File: src/rtl/load_store_unit_if.sv
// Pipeline-side request/response handshake of the load/store unit.
// The pipeline drives requests through the master modport, and the unit answers through the slave modport.
interface load_store_unit_if;
    logic        req_valid;
    logic        req_ready;
    logic        req_we;
    logic [1:0]  req_size;
    logic        req_signed;
    logic [31:0] req_addr;
    logic [31:0] req_wdata;
    logic        resp_valid;
    logic        resp_ready;
    logic [31:0] resp_rdata;
    logic        resp_err;

    modport master (
        output req_valid, req_we, req_size, req_signed, req_addr, req_wdata, resp_ready,
        input  req_ready, resp_valid, resp_rdata, resp_err
    );

    modport slave (
        input  req_valid, req_we, req_size, req_signed, req_addr, req_wdata, resp_ready,
        output req_ready, resp_valid, resp_rdata, resp_err
    );
endinterface

File: src/rtl/load_store_unit.sv
// Byte/half/word load-store front end for the word-addressed dataMemory.
// Sub-word stores use read-modify-write, and sub-word loads are sign- or zero-extended.
module load_store_unit #(
    parameter int unsigned DEPTH = 4096
) (
    input  logic              CLK,
    input  logic              RST_N,
    load_store_unit_if.slave  bus,
    output logic              mem_rd,
    output logic              mem_wr,
    output logic [31:0]       mem_addr,
    output logic [31:0]       mem_din,
    input  logic [31:0]       mem_dout
);

    typedef enum logic [2:0] {IDLE, RD, DATA, WR, RESP} state_t;

    state_t      state;
    logic        we_q;
    logic [1:0]  size_q;
    logic        signed_q;
    logic [31:0] addr_q;
    logic [31:0] wdata_q;
    logic        req_err;
    logic [7:0]  rd_byte;
    logic [15:0] rd_half;
    logic [31:0] load_val;
    logic [31:0] merged;

    assign bus.req_ready = (state == IDLE);

    always_comb begin
        req_err = 1'b0;
        case (bus.req_size)
            2'b01:   req_err = bus.req_addr[0];
            2'b10:   req_err = |bus.req_addr[1:0];
            2'b11:   req_err = 1'b1;
            default: req_err = 1'b0;
        endcase
        if ({2'b00, bus.req_addr[31:2]} >= DEPTH)
            req_err = 1'b1;
    end

    // Lane extraction and merge both work on the memory word that was just read.
    always_comb begin
        rd_byte  = mem_dout[{addr_q[1:0], 3'b000} +: 8];
        rd_half  = mem_dout[{addr_q[1], 4'b0000} +: 16];
        load_val = mem_dout;
        merged   = mem_dout;
        case (size_q)
            2'b00: begin
                load_val = {{24{signed_q & rd_byte[7]}}, rd_byte};
                merged[{addr_q[1:0], 3'b000} +: 8] = wdata_q[7:0];
            end
            2'b01: begin
                load_val = {{16{signed_q & rd_half[15]}}, rd_half};
                merged[{addr_q[1], 4'b0000} +: 16] = wdata_q[15:0];
            end
            default: ;
        endcase
    end

    // The strobes are gated by RST_N so that a reset edge can never commit a write.
    always_comb begin
        mem_rd   = RST_N && (state == RD);
        mem_wr   = RST_N && ((state == WR) || (state == DATA && we_q));
        mem_addr = '0;
        mem_din  = '0;
        if (state == RD || state == DATA || state == WR)
            mem_addr = {2'b00, addr_q[31:2]};
        if (state == WR)
            mem_din = wdata_q;
        else if (state == DATA && we_q)
            mem_din = merged;
    end

    always_ff @(posedge CLK) begin
        if (!RST_N) begin
            state          <= IDLE;
            we_q           <= 1'b0;
            size_q         <= '0;
            signed_q       <= 1'b0;
            addr_q         <= '0;
            wdata_q        <= '0;
            bus.resp_valid <= 1'b0;
            bus.resp_rdata <= '0;
            bus.resp_err   <= 1'b0;
        end else begin
            case (state)
                IDLE: begin
                    if (bus.req_valid) begin
                        we_q     <= bus.req_we;
                        size_q   <= bus.req_size;
                        signed_q <= bus.req_signed;
                        addr_q   <= bus.req_addr;
                        wdata_q  <= bus.req_wdata;
                        if (req_err) begin
                            bus.resp_valid <= 1'b1;
                            bus.resp_rdata <= '0;
                            bus.resp_err   <= 1'b1;
                            state          <= RESP;
                        end else if (bus.req_we && bus.req_size == 2'b10) begin
                            state <= WR;
                        end else begin
                            state <= RD;
                        end
                    end
                end
                RD: state <= DATA;
                DATA: begin
                    bus.resp_valid <= 1'b1;
                    bus.resp_rdata <= we_q ? '0 : load_val;
                    bus.resp_err   <= 1'b0;
                    state          <= RESP;
                end
                WR: begin
                    bus.resp_valid <= 1'b1;
                    bus.resp_rdata <= '0;
                    bus.resp_err   <= 1'b0;
                    state          <= RESP;
                end
                RESP: begin
                    if (bus.resp_ready) begin
                        bus.resp_valid <= 1'b0;
                        state          <= IDLE;
                    end
                end
                default: state <= IDLE;
            endcase
        end
    end

endmodule

File: src/flat_wrapper.sv
// flat-port wrapper written by rule: the top's interface ports become plain ports
module load_store_unit_flat 
#(
    parameter int unsigned DEPTH = 4096
)
  (CLK, RST_N, mem_rd, mem_wr, mem_addr, mem_din, mem_dout, bus_req_valid, bus_req_we, bus_req_size, bus_req_signed, bus_req_addr, bus_req_wdata, bus_resp_ready, bus_req_ready, bus_resp_valid, bus_resp_rdata, bus_resp_err);
  load_store_unit_if bus_i ();
  input  logic CLK;
  input  logic RST_N;
  output logic mem_rd;
  output logic mem_wr;
  output logic [31:0] mem_addr;
  output logic [31:0] mem_din;
  input  logic [31:0] mem_dout;
  input wire logic [$bits(bus_i.req_valid)-1:0] bus_req_valid;
  input wire logic [$bits(bus_i.req_we)-1:0] bus_req_we;
  input wire logic [$bits(bus_i.req_size)-1:0] bus_req_size;
  input wire logic [$bits(bus_i.req_signed)-1:0] bus_req_signed;
  input wire logic [$bits(bus_i.req_addr)-1:0] bus_req_addr;
  input wire logic [$bits(bus_i.req_wdata)-1:0] bus_req_wdata;
  input wire logic [$bits(bus_i.resp_ready)-1:0] bus_resp_ready;
  output wire logic [$bits(bus_i.req_ready)-1:0] bus_req_ready;
  output wire logic [$bits(bus_i.resp_valid)-1:0] bus_resp_valid;
  output wire logic [$bits(bus_i.resp_rdata)-1:0] bus_resp_rdata;
  output wire logic [$bits(bus_i.resp_err)-1:0] bus_resp_err;
  assign bus_i.req_valid = bus_req_valid;
  assign bus_i.req_we = bus_req_we;
  assign bus_i.req_size = bus_req_size;
  assign bus_i.req_signed = bus_req_signed;
  assign bus_i.req_addr = bus_req_addr;
  assign bus_i.req_wdata = bus_req_wdata;
  assign bus_i.resp_ready = bus_resp_ready;
  assign bus_req_ready = bus_i.req_ready;
  assign bus_resp_valid = bus_i.resp_valid;
  assign bus_resp_rdata = bus_i.resp_rdata;
  assign bus_resp_err = bus_i.resp_err;
  load_store_unit #(.DEPTH(DEPTH)) u_core (.CLK(CLK), .RST_N(RST_N), .bus(bus_i), .mem_rd(mem_rd), .mem_wr(mem_wr), .mem_addr(mem_addr), .mem_din(mem_din), .mem_dout(mem_dout));
endmodule
File: config.mk
export PLATFORM = asap7
export DESIGN_NAME = load_store_unit_flat
export DESIGN_NICKNAME = d
export VERILOG_FILES = /design/src/rtl/load_store_unit_if.sv /design/src/rtl/load_store_unit.sv /design/src/flat_wrapper.sv
export SDC_FILE = /design/constraint.sdc
export NUM_CORES = 1
export LEC_CHECK = 0
export ABC_AREA = 1
export BUFFER_PORTS_ARGS = -buffer_cell BUFx2_ASAP7_75t_R
export CAP_MARGIN = 10
export CORE_UTILIZATION = 55
export CORNER = TC
export DETAILED_ROUTE_END_ITERATION = 6
export GPL_ROUTABILITY_DRIVEN = 0
export GPL_TIMING_DRIVEN = 0
export HOLD_SLACK_MARGIN = 5.0
export PLACE_DENSITY = 0.83
export SYNTH_ARGS = -nofsm -noshare
export SYNTH_HDL_FRONTEND = slang
export SYNTH_SLANG_ARGS = --single-unit
File: constraint.sdc
# times in ps, capacitances in fF
create_clock -name CLK -period 320 [get_ports CLK]
set_input_delay 32 -clock CLK [delete_from_list [all_inputs] [get_ports CLK]]
set_output_delay 32 -clock CLK [all_outputs]
set_load 2 [all_outputs]
==> results of run 1 <==
## power breakdown
part	internal, uW	total, uW	switching (uW)
logic	377	844	467
registers	494	555	60.9
clock network	71.7	213	142
## synthesized netlist by cell type
cell,number
NAND3x2_ASAP7_75t_R,1
OA211x2_ASAP7_75t_R,56
AND2x2_ASAP7_75t_R,26
NAND2x2_ASAP7_75t_R,3
AO22x1_ASAP7_75t_R,1
AO21x1_ASAP7_75t_R,83
OA21x2_ASAP7_75t_R,45
INVx2_ASAP7_75t_R,5
BUFx6f_ASAP7_75t_R,1
NAND3x1_ASAP7_75t_R,8
BUFx3_ASAP7_75t_R,7
BUFx2_ASAP7_75t_R,56
BUFx4f_ASAP7_75t_R,2
BUFx5_ASAP7_75t_R,1
OR2x2_ASAP7_75t_R,1
OAI21x1_ASAP7_75t_R,135
TIELOx1_ASAP7_75t_R,1
INVx3_ASAP7_75t_R,2
AND3x1_ASAP7_75t_R,3
AOI21x1_ASAP7_75t_R,51
DFFHQNx1_ASAP7_75t_R,105
NOR2x1_ASAP7_75t_R,84
OR3x1_ASAP7_75t_R,4
NOR3x1_ASAP7_75t_R,1
NAND2x1_ASAP7_75t_R,109
AO21x2_ASAP7_75t_R,1
AND4x1_ASAP7_75t_R,1
INVx1_ASAP7_75t_R,75
## what timing repair did
item | 4_1_cts | 5_1_grt
setup endpoints to repair | 63 | 73
hold buffers | 85 | 9
setup buffers | 37 | 11
endpoints found under the hold margin | 77 | 9
resized for setup | 134 | 21
pin swaps | 33 | 24
gates cloned | 3 | 4
## stage by stage
stage | hold WS (ps) | setup WS [ps] | TNS (ps) | util, %
final | 6.95 | -41.2 | -1075 | 75.3
after global routing | 4.80 | -44.7 | -1358 | 75.3
after CTS | 5.50 | -39.3 | -885 | 74.0
after detailed placement | 62.9 | -24.6 | -477 | 65.4
after global placement | 62.3 | -23.4 | -435 | 65.4
after floorplan | 41.3 | 22.4 | 0 | -
## cell families (layout without fill, tap and decap cells)
family | Yosys count | count (layout) | synth area share (%)
AOI/OAI and AO/OA | 372 | 372 | 39.5
other | 1 | 2 | 0.0429
and+or+nand+nor | 241 | 243 | 21.7
buffers and inverters | 149 | 510 | 8.73
DFF | 105 | 105 | 30.0
## registers in the layout, summed over array words and instances (netlist names)
register and count:
u_core.we_q 1, u_core.size_q 2, u_core.wdata_q 32, u_core.bus.resp_valid 1
u_core.bus.resp_rdata 32, u_core.bus.resp_err 1, u_core.addr_q 32, u_core.signed_q 1
u_core.state 3
## metal layers
layer / vias up / track usage [%] / wire length [um]
M1: 3622 / - / -
M2: 4921 / 31.1 / 943
M3: 893 / 29.0 / 1450
M4: 163 / 5.94 / 477
M5: 8 / 3.92 / 138
M6: 0 / 0 / 2
M7: - / 0 / 0
## worst min-delay path: stages
cell                 delay (ps)
BUFx2_ASAP7_75t_R            15
BUFx2_ASAP7_75t_R            18
OA211x2_ASAP7_75t_R          30
## worst paths after layout
kind                                 start  slack (ps)  cells after the start                        to
setup / recovery          u_core.addr_q[0]         -41                      8                mem_din[3]
hold / removal            bus_req_addr[28]           7                      3         u_core.addr_q[28]
setup reg to reg           u_core.state[2]          20                      9  u_core.bus.resp_rdata[5]
hold reg to reg   u_core.bus.resp_rdata[3]          62                      3  u_core.bus.resp_rdata[3]
## final cells by class
cell class              count  share of cell area [%]
plain buffers              64                    5.01
tie cells                   2                  0.0635
well taps                 100                    2.12
flip-flops and latches    105                    22.2
repair buffers            348                    20.0
multi-input cells         615                    46.3
clock buffers              12                   0.857
clock inverters             4                   0.476
inverters                  82                    2.92
==> insert_results.sql, run 1 <==
INSERT INTO impl_metrics (metric_group, metric, value, unit) VALUES
('clocking', 'worstSkewPairLatency', '70', 'ps'),
('placed_design', 'place.detailed.hpwl', '2.19', 'mm'),
('finish', 'nNetsFinal', '1331', ''),
('finish', 'multi_input_comb_area', '63.8', 'um2'),
('floorplan', 'dieWidth', '15.6', 'um'),
('sta', 'ratio_of_final_minimum_period_to_clock_period', '113', '%'),
('finish', 'flow.area_growth_from_synthesis', '35.1', '%'),
('setup_path', 'worstPathBufferInverterCount', '4', ''),
('drt', 'drt.antenna.violating_nets', '0', ''),
('clocking', 'cts-buffers-inserted', '9', ''),
('global_routing', 'global_route.usage.total', '14.4', '%'),
('logic_synthesis', 'ys_ff_latch', '105', ''),
('power_and_ir_drop', 'p_leak', '0.135', 'uW'),
('setup_path', 'timing.setup.critical_path_class', 'reg -> out', ''),
('sta', 'setup-violations-final', '33', ''),
('clocking', 'clk_pin_slew', '35', 'ps'),
('status', 'violations', 'negative setup slack', ''),
('drt', 'via_count', '9607', ''),
('floorplan', 'initial_core_util', '55.8', '%'),
('global_routing', 'grt_first_pass_wirelength', '4.48', 'mm'),
('clocking', 'cts.sink_count', '105', ''),
('floorplan', 'die_h', '15.6', 'um'),
('sta', 'maxClockFrequency', '2770', 'MHz'),
('drt', 'first_iter_violations', '187', ''),
('setup_path', 'critical_path.cell_chain', 'BUFx3 > AO21x2 > NAND2x2 > INVx3 > AOI21x1 > BUFx6f > OAI21x1 > BUFx3', ''),
('clocking', 'clock_tree_from_tritoncts', 'built', ''),
('logic_synthesis', 'synth_top_cell_area_share', '30.0', '%'),
('drt', 'detail_route.wl_per_cell', '2.26', 'um'),
('setup_path', 'cpMostUsedCell', 'BUFx3_ASAP7_75t_R', ''),
('sta', 'worst_slew_pin_slew', '121', 'ps'),
('logic_synthesis', 'avgSynthCellArea', '0.118', 'um2'),
('placed_design', 'placed_instance_count', '1170', ''),
('setup_path', 'cp.arrival', '329', 'ps'),
('floorplan', 'floorplan.core_area', '183', 'um2'),
('setup_path', 'slowest_stage', 'DFFHQNx2_ASAP7_75t_R', ''),
('drt', 'remaining_drc_errors', '0', ''),
('setup_path', 'critPathTopFamily', 'buffers and inverters', ''),
('drt', 'per_cell_via_count_in_the_routed_design', '7.21', ''),
('setup_path', 'worst_setup_path_end_kind', 'output pin', ''),
('power_and_ir_drop', 'p_total', '1610', 'uW'),
('status', 'outcome', 'complete, but fails checks', ''),
('power_and_ir_drop', 'power_density_cells', '11700', 'nW/um2'),
('sta', 'timing_max_transition_violations_final', '0', ''),
('sta', 'timing.clock.skew', '6.81', 'ps'),
('finish', 'post-route-cell-area', '138', 'um2'),
('finish', 'seqCellArea', '30.6', 'um2'),
('finish', 'layout.cells.most_common_list', '298 x BUFx2_ASAP7_75t_R, 135 x OAI21x1_ASAP7_75t_R, 105 x NAND2x1_ASAP7_75t_R', ''),
('floorplan', 'ioPinCount', '205', ''),
('finish', 'layout.cells.non_filler', '1332', ''),
('setup_path', 'required_time_of_the_critical_path', '288', 'ps'),
('global_routing', 'overflow', '0', ''),
('clocking', 'cts_root_buf', 'BUFx4_ASAP7_75t_R', ''),
('setup_path', 'worst_path_max_stage_delay', '80', 'ps'),
('global_routing', 'grt_start_max_net_pins', '18', ''),
('finish', 'num-fill-cells', '842', ''),
('logic_synthesis', 'post_synth_main_area_contributors', 'DFFHQNx1_ASAP7_75t_R 30%, OAI21x1_ASAP7_75t_R 15%, NAND2x1_ASAP7_75t_R 9.3%', ''),
('sta', 'final.setup.worst_slack', '-41.2', 'ps'),
('floorplan', 'design.die.area', '244', 'um2'),
('logic_synthesis', 'synth_sequential_area_ratio', '30.0', '%'),
('drt', 'number_of_detailed_routing_iterations_run_before_antenna_repair', '4', ''),
('setup_path', 'startpoint_type', 'flop', ''),
('power_and_ir_drop', 'max-vdd-ir-drop', '4.83', 'mV'),
('finish', 'number_of_diodes', '0', ''),
('logic_synthesis', 'synth_cell_type_count', '28', ''),
('clocking', 'clock_tree.htree_level_count', '3', ''),
('logic_synthesis', 'netlist_instances', '868', ''),
('finish', 'layout_commonest_cell', 'BUFx2_ASAP7_75t_R', ''),
('clocking', 'cts.path.max_buffers', '2', ''),
('finish', 'layout-drive-gt1-share', '48.3', '%'),
('logic_synthesis', 'synthesis_warnings', '1', ''),
('placed_design', 'placed_cell_area', '120', 'um2');
(Power assumes the default switching activity.)
==> run 2, diff against run 1 <==
--- a/config.mk
+++ b/config.mk
@@ -8,13 +8,12 @@
 export ABC_AREA = 1
 export BUFFER_PORTS_ARGS = -buffer_cell BUFx2_ASAP7_75t_R
 export CAP_MARGIN = 10
-export CORE_UTILIZATION = 55
+export CORE_UTILIZATION = 30
 export CORNER = TC
 export DETAILED_ROUTE_END_ITERATION = 6
 export GPL_ROUTABILITY_DRIVEN = 0
 export GPL_TIMING_DRIVEN = 0
 export HOLD_SLACK_MARGIN = 5.0
-export PLACE_DENSITY = 0.83
 export SYNTH_ARGS = -nofsm -noshare
 export SYNTH_HDL_FRONTEND = slang
 export SYNTH_SLANG_ARGS = --single-unit
==> run 2 against run 1 <==
Effect of this change:
- the flow still finishes with violations (negative setup slack)
- cell count is 5.2% higher
- first-iteration DRC count is 26% lower
- highest routed layer is now M5
- sequential power hardly changed
- largest cell class unchanged
- clock power is 47% higher
- critical path type unchanged
- critical path depth is 1 higher
==> insert_results.sql, run 2 (synthesis gave the netlist of run 1 again) <==
INSERT INTO impl_metrics (metric_group, metric, value, unit) VALUES
('status', 'outcome', 'complete, but fails checks', ''),
('status', 'violations', 'negative setup slack', ''),
('clocking', 'clk_pin_slew', '36', 'ps'),
('sta', 'rsz0062_at_grt', 'true', ''),
('global_routing', 'global_route.usage.total', '9.53', '%'),
('drt', 'wl_m4', '439', 'um'),
('finish', 'layout-drive-gt1-share', '49.0', '%'),
('min_path', 'hold_depth', '5', ''),
('sta', 'report.final.hold_viol_count', '0', ''),
('floorplan', 'floorplan.core_area', '338', 'um2'),
('clocking', 'cts_root_buf', 'BUFx4_ASAP7_75t_R', ''),
('sta', 'worst_slew_pin_slew', '123', 'ps'),
('setup_path', 'critical_path_stages', '9', ''),
('sta', 'timing.slew.headroom', '61.6', '%'),
('drt', 'number_of_detailed_routing_iterations_run_before_antenna_repair', '4', ''),
('clocking', 'cts.sink_count', '105', ''),
('setup_path', 'worst_setup_path_end_kind', 'output pin', ''),
('placed_design', 'place_worst_setup_slack', '-25.8', 'ps'),
('drt', 'via_count', '9570', ''),
('power_and_ir_drop', 'power_density_cells', '12000', 'nW/um2'),
('min_path', 'worstHoldStart', 'mem_dout[30]', ''),
('setup_path', 'ff2ff_path_depth', '9', ''),
('sta', 'maxClockFrequency', '2780', 'MHz'),
('drt', 'per_cell_via_count_in_the_routed_design', '6.83', ''),
('finish', 'layout.cells.most_common_list', '348 x BUFx2_ASAP7_75t_R, 135 x OAI21x1_ASAP7_75t_R, 105 x DFFHQNx1_ASAP7_75t_R', ''),
('floorplan', 'ioPinCount', '205', ''),
('power_and_ir_drop', 'p_total', '1700', 'uW'),
('placed_design', 'port-buffer-count', '201', ''),
('power_and_ir_drop', 'max-vdd-ir-drop', '5.10', 'mV'),
('min_path', 'hold_class', 'in -> reg', ''),
('setup_path', 'timing.setup.critical_path_class', 'reg -> out', ''),
('drt', 'drt.antenna.violating_nets', '0', ''),
('sta', 'timing_max_transition_violations_final', '0', ''),
('drt', 'detail_route.wl_per_cell', '2.36', 'um'),
('clocking', 'cts.path.max_buffers', '2', ''),
('floorplan', 'initial_core_util', '30.2', '%'),
('global_routing', 'grt_first_pass_wirelength', '4.87', 'mm'),
('drt', 'remaining_drc_errors', '0', ''),
('floorplan', 'core.rowCount', '68', ''),
('power_and_ir_drop', 'p_leak', '0.137', 'uW'),
('floorplan', 'dieWidth', '20.4', 'um'),
('placed_design', 'place.detailed.hpwl', '2.60', 'mm'),
('run', 'maxCapViolCount', '0', ''),
('sta', 'final.setup.worst_slack', '-40.3', 'ps'),
('global_routing', 'grt_pass1_vias', '8730', ''),
('finish', 'top_registers', 'u_core.addr_q x32, u_core.bus.resp_rdata x32, u_core.wdata_q x32', ''),
('setup_path', 'slowest_stage', 'DFFHQNx1_ASAP7_75t_R', ''),
('setup_path', 'path_max_fanout', '3', ''),
('setup_path', 'worst_path_max_stage_delay', '75', 'ps'),
('global_routing', 'overflow', '0', ''),
('drt', 'drt-m2-wl', '1.23', 'mm'),
('finish', 'flow.area_growth_from_synthesis', '39.1', '%'),
('setup_path', 'worstPathBufferInverterCount', '4', ''),
('finish', 'number_of_diodes', '0', ''),
('clocking', 'worstSkewPairLatency', '72', 'ps'),
('sta', 'timing.clock.skew', '6.15', 'ps'),
('setup_path', 'critPathTopFamily', 'buffers and inverters', ''),
('global_routing', 'grt_start_max_net_pins', '21', ''),
('setup_path', 'r2r_start', 'u_core.state[2]', ''),
('floorplan', 'die_h', '20.4', 'um'),
('setup_path', 'startpoint_type', 'flop', ''),
('sta', 'setup-violations-final', '33', ''),
('setup_path', 'cp.arrival', '328', 'ps'),
('sta', 'holdWs', '8.45', 'ps'),
('clocking', 'clock_tree.htree_level_count', '3', ''),
('setup_path', 'critical_path.cell_chain', 'BUFx3 > NAND2x2 > BUFx6f > BUFx6f > AO21x1 > AO21x1 > AO21x1 > OAI21x1 > BUFx3', ''),
('setup_path', 'cp-startpoint', 'u_core.size_q[1]', ''),
('clocking', 'clock_tree_from_tritoncts', 'built', ''),
('setup_path', 'cpMostUsedCell', 'AO21x1_ASAP7_75t_R', ''),
('floorplan', 'design.die.area', '418', 'um2'),
('finish', 'nNetsFinal', '1364', ''),
('clocking', 'cts-buffers-inserted', '9', ''),
('drt', 'first_iter_violations', '139', ''),
('sta', 'ratio_of_final_minimum_period_to_clock_period', '113', '%'),
('drt', 'finalWirelength', '3.31', 'mm'),
('setup_path', 'required_time_of_the_critical_path', '288', 'ps'),
('finish', 'layout_commonest_cell', 'BUFx2_ASAP7_75t_R', ''),
('sta', 'fin_crit', '360', 'ps'),
('drt', 'm3_length', '1.53', 'mm');
## run 2: where the power goes
group | total (uW) | leakage (uW) | internal [uW] | switching (uW)
Combinational | 837 | 0.110 | 375 | 461
Clock | 314 | 0.00401 | 156 | 158
Sequential | 553 | 0.0235 | 494 | 59.0
Total | 1700 | 0.137 | 1030 | 678
## run 2: final cells by class
| class | instances | area, um2 |
|---|---|---|
| Clock buffer | 12 | 2.23 |
| Buffer | 62 | 6.56 |
| Timing Repair Buffer | 384 | 30.2 |
| Inverter | 82 | 3.91 |
| Tie cell | 2 | 0.0875 |
| Multi-Input combinational cell | 614 | 63.4 |
| Sequential cell | 105 | 30.6 |
| Fill cell | 1797 | 196 |
| Tap cell | 136 | 3.97 |
| Clock inverter | 4 | 0.977 |
## run 2: worst paths after layout
kind	slack [ps]	to
setup / recovery	-40	mem_din[14]
hold / removal	8	u_core.bus.resp_rdata[14]
hold reg to reg	62	u_core.bus.resp_rdata[9]
setup reg to reg	15	u_core.bus.resp_rdata[19]
## run 2: what timing repair did
item	in CTS	in global routing
setup buffers	35	6
hold endpoints to repair	77	5
setup endpoints to repair	63	92
pin swaps	13	22
resized for setup	105	25
hold buffers	136	5
cloned	2	0
## run 2: routing by layer
metal,GRT usage (%),share of wire (%),up-vias
M3,18.3,46,716
M7,0,0,-
M1,-,-,3687
M2,22.0,37,5054
M6,0,0,0
M4,4.23,13,113
M5,2.13,3.1,0
## run 2: per-stage QoR
| stage | cell area [um2] | utilization, % | std cells | setup TNS (ps) |
|---|---|---|---|---|
| 4_1_cts | 140 | 41.6 | 1392 | -1202 |
| 3_3_place_gp | 121 | 35.7 | 1206 | -473 |
| 5_1_grt | 142 | 42.0 | 1401 | -1563 |
| 3_5_place_dp | 121 | 35.7 | 1206 | -548 |
| 6_report | 142 | 42.0 | 1401 | -1145 |
| 2_1_floorplan | 102 | - | 869 | 0 |
## run 2: worst min-delay path: cells and delay by family
| family | cells | cell delay, ps |
|---|---|---|
| compound gates | 2 | 25 |
| simple gates | 2 | 24 |
| buf+inv | 1 | 18 |
==> run 3, diff against run 2 <==
--- a/config.mk
+++ b/config.mk
@@ -5,7 +5,6 @@
 export SDC_FILE = /design/constraint.sdc
 export NUM_CORES = 1
 export LEC_CHECK = 0
-export ABC_AREA = 1
 export BUFFER_PORTS_ARGS = -buffer_cell BUFx2_ASAP7_75t_R
 export CAP_MARGIN = 10
 export CORE_UTILIZATION = 30
@@ -14,6 +13,7 @@
 export GPL_ROUTABILITY_DRIVEN = 0
 export GPL_TIMING_DRIVEN = 0
 export HOLD_SLACK_MARGIN = 5.0
+export MAX_ROUTING_LAYER = M5
 export SYNTH_ARGS = -nofsm -noshare
 export SYNTH_HDL_FRONTEND = slang
 export SYNTH_SLANG_ARGS = --single-unit
==> run 3 against run 2 <==
Effect of this change:
- the flow still finishes with violations (negative setup slack)
- via count is 15% lower
- clock skew is 2.6 ps lower
- combinational power is 69% lower
- global-route usage is 2.6 points higher
- first-iteration DRC count is 85% higher
- utilization is 0.90 points higher
- sequential cell count stayed put
- worst setup slack better by 7.4 ps
- routed wire length is 11% lower
- critical path type unchanged
- critical endpoint is now mem_din[9]
- highest routed layer unchanged
==> insert_results.sql, run 3 <==
INSERT INTO impl_metrics (metric_group, metric, value, unit) VALUES
('status', 'outcome', 'complete, but fails checks', ''),
('status', 'violations', 'negative setup slack', ''),
('min_path', 'hold_depth', '4', ''),
('clocking', 'cts_root_buf', 'BUFx4_ASAP7_75t_R', ''),
('finish', 'nNetsFinal', '1133', ''),
('floorplan', 'design.die.area', '361', 'um2'),
('logic_synthesis', 'ys_ff_latch', '105', ''),
('finish', 'flow.area_growth_from_synthesis', '40.5', '%'),
('floorplan', 'core.rowCount', '62', ''),
('sta', 'timing_max_transition_violations_final', '0', ''),
('finish', 'layout.cells.most_common_list', '325 x BUFx2_ASAP7_75t_R, 104 x DFFHQNx1_ASAP7_75t_R, 95 x OA211x2_ASAP7_75t_R', ''),
('logic_synthesis', 'netlist_instances', '673', ''),
('setup_path', 'r2r_slack', '8', 'ps'),
('setup_path', 'required_time_of_the_critical_path', '288', 'ps'),
('logic_synthesis', 'async_set_or_reset_register_ratio_after_synthesis', '0', '%'),
('clocking', 'cts.sink_count', '105', ''),
('sta', 'setup-violations-final', '51', ''),
('setup_path', 'ff2ff_path_depth', '8', ''),
('power_and_ir_drop', 'p_leak', '0.118', 'uW'),
('drt', 'per_cell_via_count_in_the_routed_design', '7.07', ''),
('global_routing', 'grt_first_pass_wirelength', '4.16', 'mm'),
('floorplan', 'floorplan.core_area', '284', 'um2'),
('clocking', 'clk_pin_slew', '32', 'ps'),
('drt', 'remaining_drc_errors', '0', ''),
('sta', 'ratio_of_final_minimum_period_to_clock_period', '110', '%'),
('setup_path', 'cp-startpoint', 'u_core.state[2]', ''),
('clocking', 'clock_tree.htree_level_count', '3', ''),
('logic_synthesis', 'synthesis_warnings', '1', ''),
('finish', 'post-route-cell-area', '122', 'um2'),
('drt', 'drt.antenna.violating_nets', '0', ''),
('clocking', 'cts.path.max_buffers', '2', ''),
('global_routing', 'global_route.usage.total', '12.2', '%'),
('finish', 'layout_commonest_cell', 'BUFx2_ASAP7_75t_R', ''),
('logic_synthesis', 'avgSynthCellArea', '0.129', 'um2'),
('logic_synthesis', 'synth_most_common_cell', 'DFFHQNx1_ASAP7_75t_R', ''),
('logic_synthesis', 'synth_largest_area_cell', 'DFFHQNx1_ASAP7_75t_R', ''),
('min_path', 'hold_class', 'in -> reg', ''),
('sta', 'timing.slew.headroom', '74.0', '%'),
('sta', 'rsz0062_at_grt', 'true', ''),
('floorplan', 'dieWidth', '19.0', 'um'),
('logic_synthesis', 'postSynth.topFlopCell', 'DFFHQNx1_ASAP7_75t_R', ''),
('power_and_ir_drop', 'max-vdd-ir-drop', '2.14', 'mV'),
('finish', 'layout.cells.non_filler', '1157', ''),
('sta', 'report.final.hold_viol_count', '0', ''),
('floorplan', 'initial_core_util', '30.5', '%'),
('sta', 'worst_slew_pin_slew', '83.2', 'ps'),
('min_path', 'worstHoldStart', 'mem_dout[9]', ''),
('min_path', 'holdPathEnd', 'u_core.bus.resp_rdata[9]', ''),
('clocking', 'cts-buffers-inserted', '9', ''),
('drt', 'finalWirelength', '2.93', 'mm'),
('logic_synthesis', 'synth_top_cell_area_share', '35.3', '%'),
('setup_path', 'timing.setup.critical_path_class', 'reg -> out', ''),
('logic_synthesis', 'synth_top_cells_by_count', '105 x DFFHQNx1_ASAP7_75t_R, 99 x NAND2x1_ASAP7_75t_R, 95 x OA211x2_ASAP7_75t_R', ''),
('setup_path', 'worst_setup_path_end_kind', 'output pin', ''),
('sta', 'maxClockFrequency', '2830', 'MHz'),
('power_and_ir_drop', 'p_total', '932', 'uW'),
('finish', 'num-fill-cells', '1462', ''),
('run', 'maxCapViolCount', '0', ''),
('floorplan', 'die_h', '19.0', 'um'),
('placed_design', 'place.detailed.hpwl', '2.22', 'mm'),
('logic_synthesis', 'synth_sequential_area_ratio', '35.3', '%'),
('finish', 'number_of_diodes', '0', ''),
('logic_synthesis', 'post_synth_main_area_contributors', 'DFFHQNx1_ASAP7_75t_R 35%, OA211x2_ASAP7_75t_R 13%, NAND2x1_ASAP7_75t_R 10%', ''),
('drt', 'detail_route.wl_per_cell', '2.53', 'um'),
('sta', 'final.setup.worst_slack', '-33.0', 'ps'),
('placed_design', 'port-buffer-count', '201', ''),
('drt', 'first_iter_violations', '257', ''),
('setup_path', 'path_max_fanout', '8', ''),
('floorplan', 'ioPinCount', '205', ''),
('clocking', 'worstSkewPairLatency', '68', 'ps'),
('power_and_ir_drop', 'power_density_cells', '7660', 'nW/um2'),
('global_routing', 'overflow', '0', ''),
('logic_synthesis', 'synth_cell_type_count', '35', ''),
('placed_design', 'place_worst_setup_slack', '-27.4', 'ps'),
('placed_design', 'placed_instance_count', '999', ''),
('setup_path', 'r2r-end', 'u_core.bus.resp_rdata[25]', ''),
('drt', 'via_count', '8179', ''),
('global_routing', 'grt_start_max_net_pins', '17', ''),
('placed_design', 'placed_cell_area', '105', 'um2'),
('sta', 'holdWs', '8.56', 'ps'),
('logic_synthesis', 'netlist_area', '86.6', 'um2'),
('drt', 'number_of_detailed_routing_iterations_run_before_antenna_repair', '4', ''),
('finish', 'top_registers', 'u_core.addr_q x32, u_core.bus.resp_rdata x32, u_core.wdata_q x32', ''),
('sta', 'timing.clock.skew', '3.51', 'ps'),
('finish', 'layout-drive-gt1-share', '60.0', '%'),
('setup_path', 'cp.arrival', '321', 'ps'),
('global_routing', 'grt_pass1_vias', '7356', ''),
('clocking', 'clock_tree_from_tritoncts', 'built', ''),
('sta', 'fin_crit', '353', 'ps'),
('setup_path', 'r2r_start', 'u_core.addr_q[1]', ''),
('setup_path', 'startpoint_type', 'flop', '');
-- run 3: changes by cell type after synthesis, moves of 16 or more --
cell / before / now
AND2x2_ASAP7_75t_R: 26 / 10
OA211x2_ASAP7_75t_R: 56 / 95
OAI21x1_ASAP7_75t_R: 135 / 2
OAI22x1_ASAP7_75t_R: 0 / 49
NOR2x1_ASAP7_75t_R: 84 / 33
AOI21x1_ASAP7_75t_R: 51 / 11
AO21x1_ASAP7_75t_R: 83 / 28
-- run 3: repair_timing --
action | 4_1_cts | 5_1_grt
setup buffers | 18 | 3
cloned | 2 | 1
hold endpoints to repair | 71 | 40
endpoints found under the setup margin | 63 | 92
resized for setup | 103 | 20
pin swaps | 39 | 17
hold buffers | 84 | 40
-- run 3: final cells by class --
cell class,instances,area (um2),share of cell area (%)
buffer,57,6.27,5.15
clock buffer,13,1.65,1.35
clock inverter,2,0.204,0.168
inverter,70,3.22,2.65
multi-input combinational,435,48.6,39.9
sequential,105,30.6,25.2
tap,124,3.62,2.97
tie,2,0.0875,0.0719
timing repair buffer,349,27.5,22.6
-- run 3: power by group --
part	switching [uW]	internal [uW]
registers	21.8	411
logic	122	139
clock network	137	100
total	281	651
-- run 3: metrics by stage --
step,util [%],TNS (ps)
2_1_floorplan,-,0
3_3_place_gp,37.0,-217
3_5_place_dp,37.0,-210
4_1_cts,41.5,-1180
5_1_grt,42.9,-1400
6_report,42.9,-677
-- run 3: metal layers --
layer / GRT usage [%] / vias to the layer above / routed length, um
M4: 3.26 / 121 / 266
M1: - / 3119 / -
M3: 18.9 / 588 / 1420
M5: 2.09 / 0 / 98
M6: - / 0 / 0
M2: 21.2 / 4351 / 1140
M7: - / - / 0
-- run 3: how the worst max path moves through the flow --
stage / to / slack, ps / depth (start not counted)
finish: mem_din[9] / -33 / 6
global route: mem_din[9] / -43 / 6
CTS: mem_din[9] / -39 / 7
detailed placement: mem_din[9] / -27 / 8
global placement: mem_din[9] / -28 / 8
floorplan: mem_din[10] / 20 / 7
-- run 3: worst max-delay path, stage by stage (launching register included) --
cell and delay (ps):
DFFHQNx1_ASAP7_75t_R 59, BUFx10_ASAP7_75t_R 26, INVx8_ASAP7_75t_R 6, OR4x1_ASAP7_75t_R 43
OA33x2_ASAP7_75t_R 62, OAI22x1_ASAP7_75t_R 27, BUFx3_ASAP7_75t_R 25
-- run 3: cells by family after synthesis --
family                 synth area share, %
AO/OA/AOI/OAI                         37.1
buffers and inverters                 9.63
flip-flops                            35.3
other                               0.0505
AND/OR/NAND/NOR                       17.9
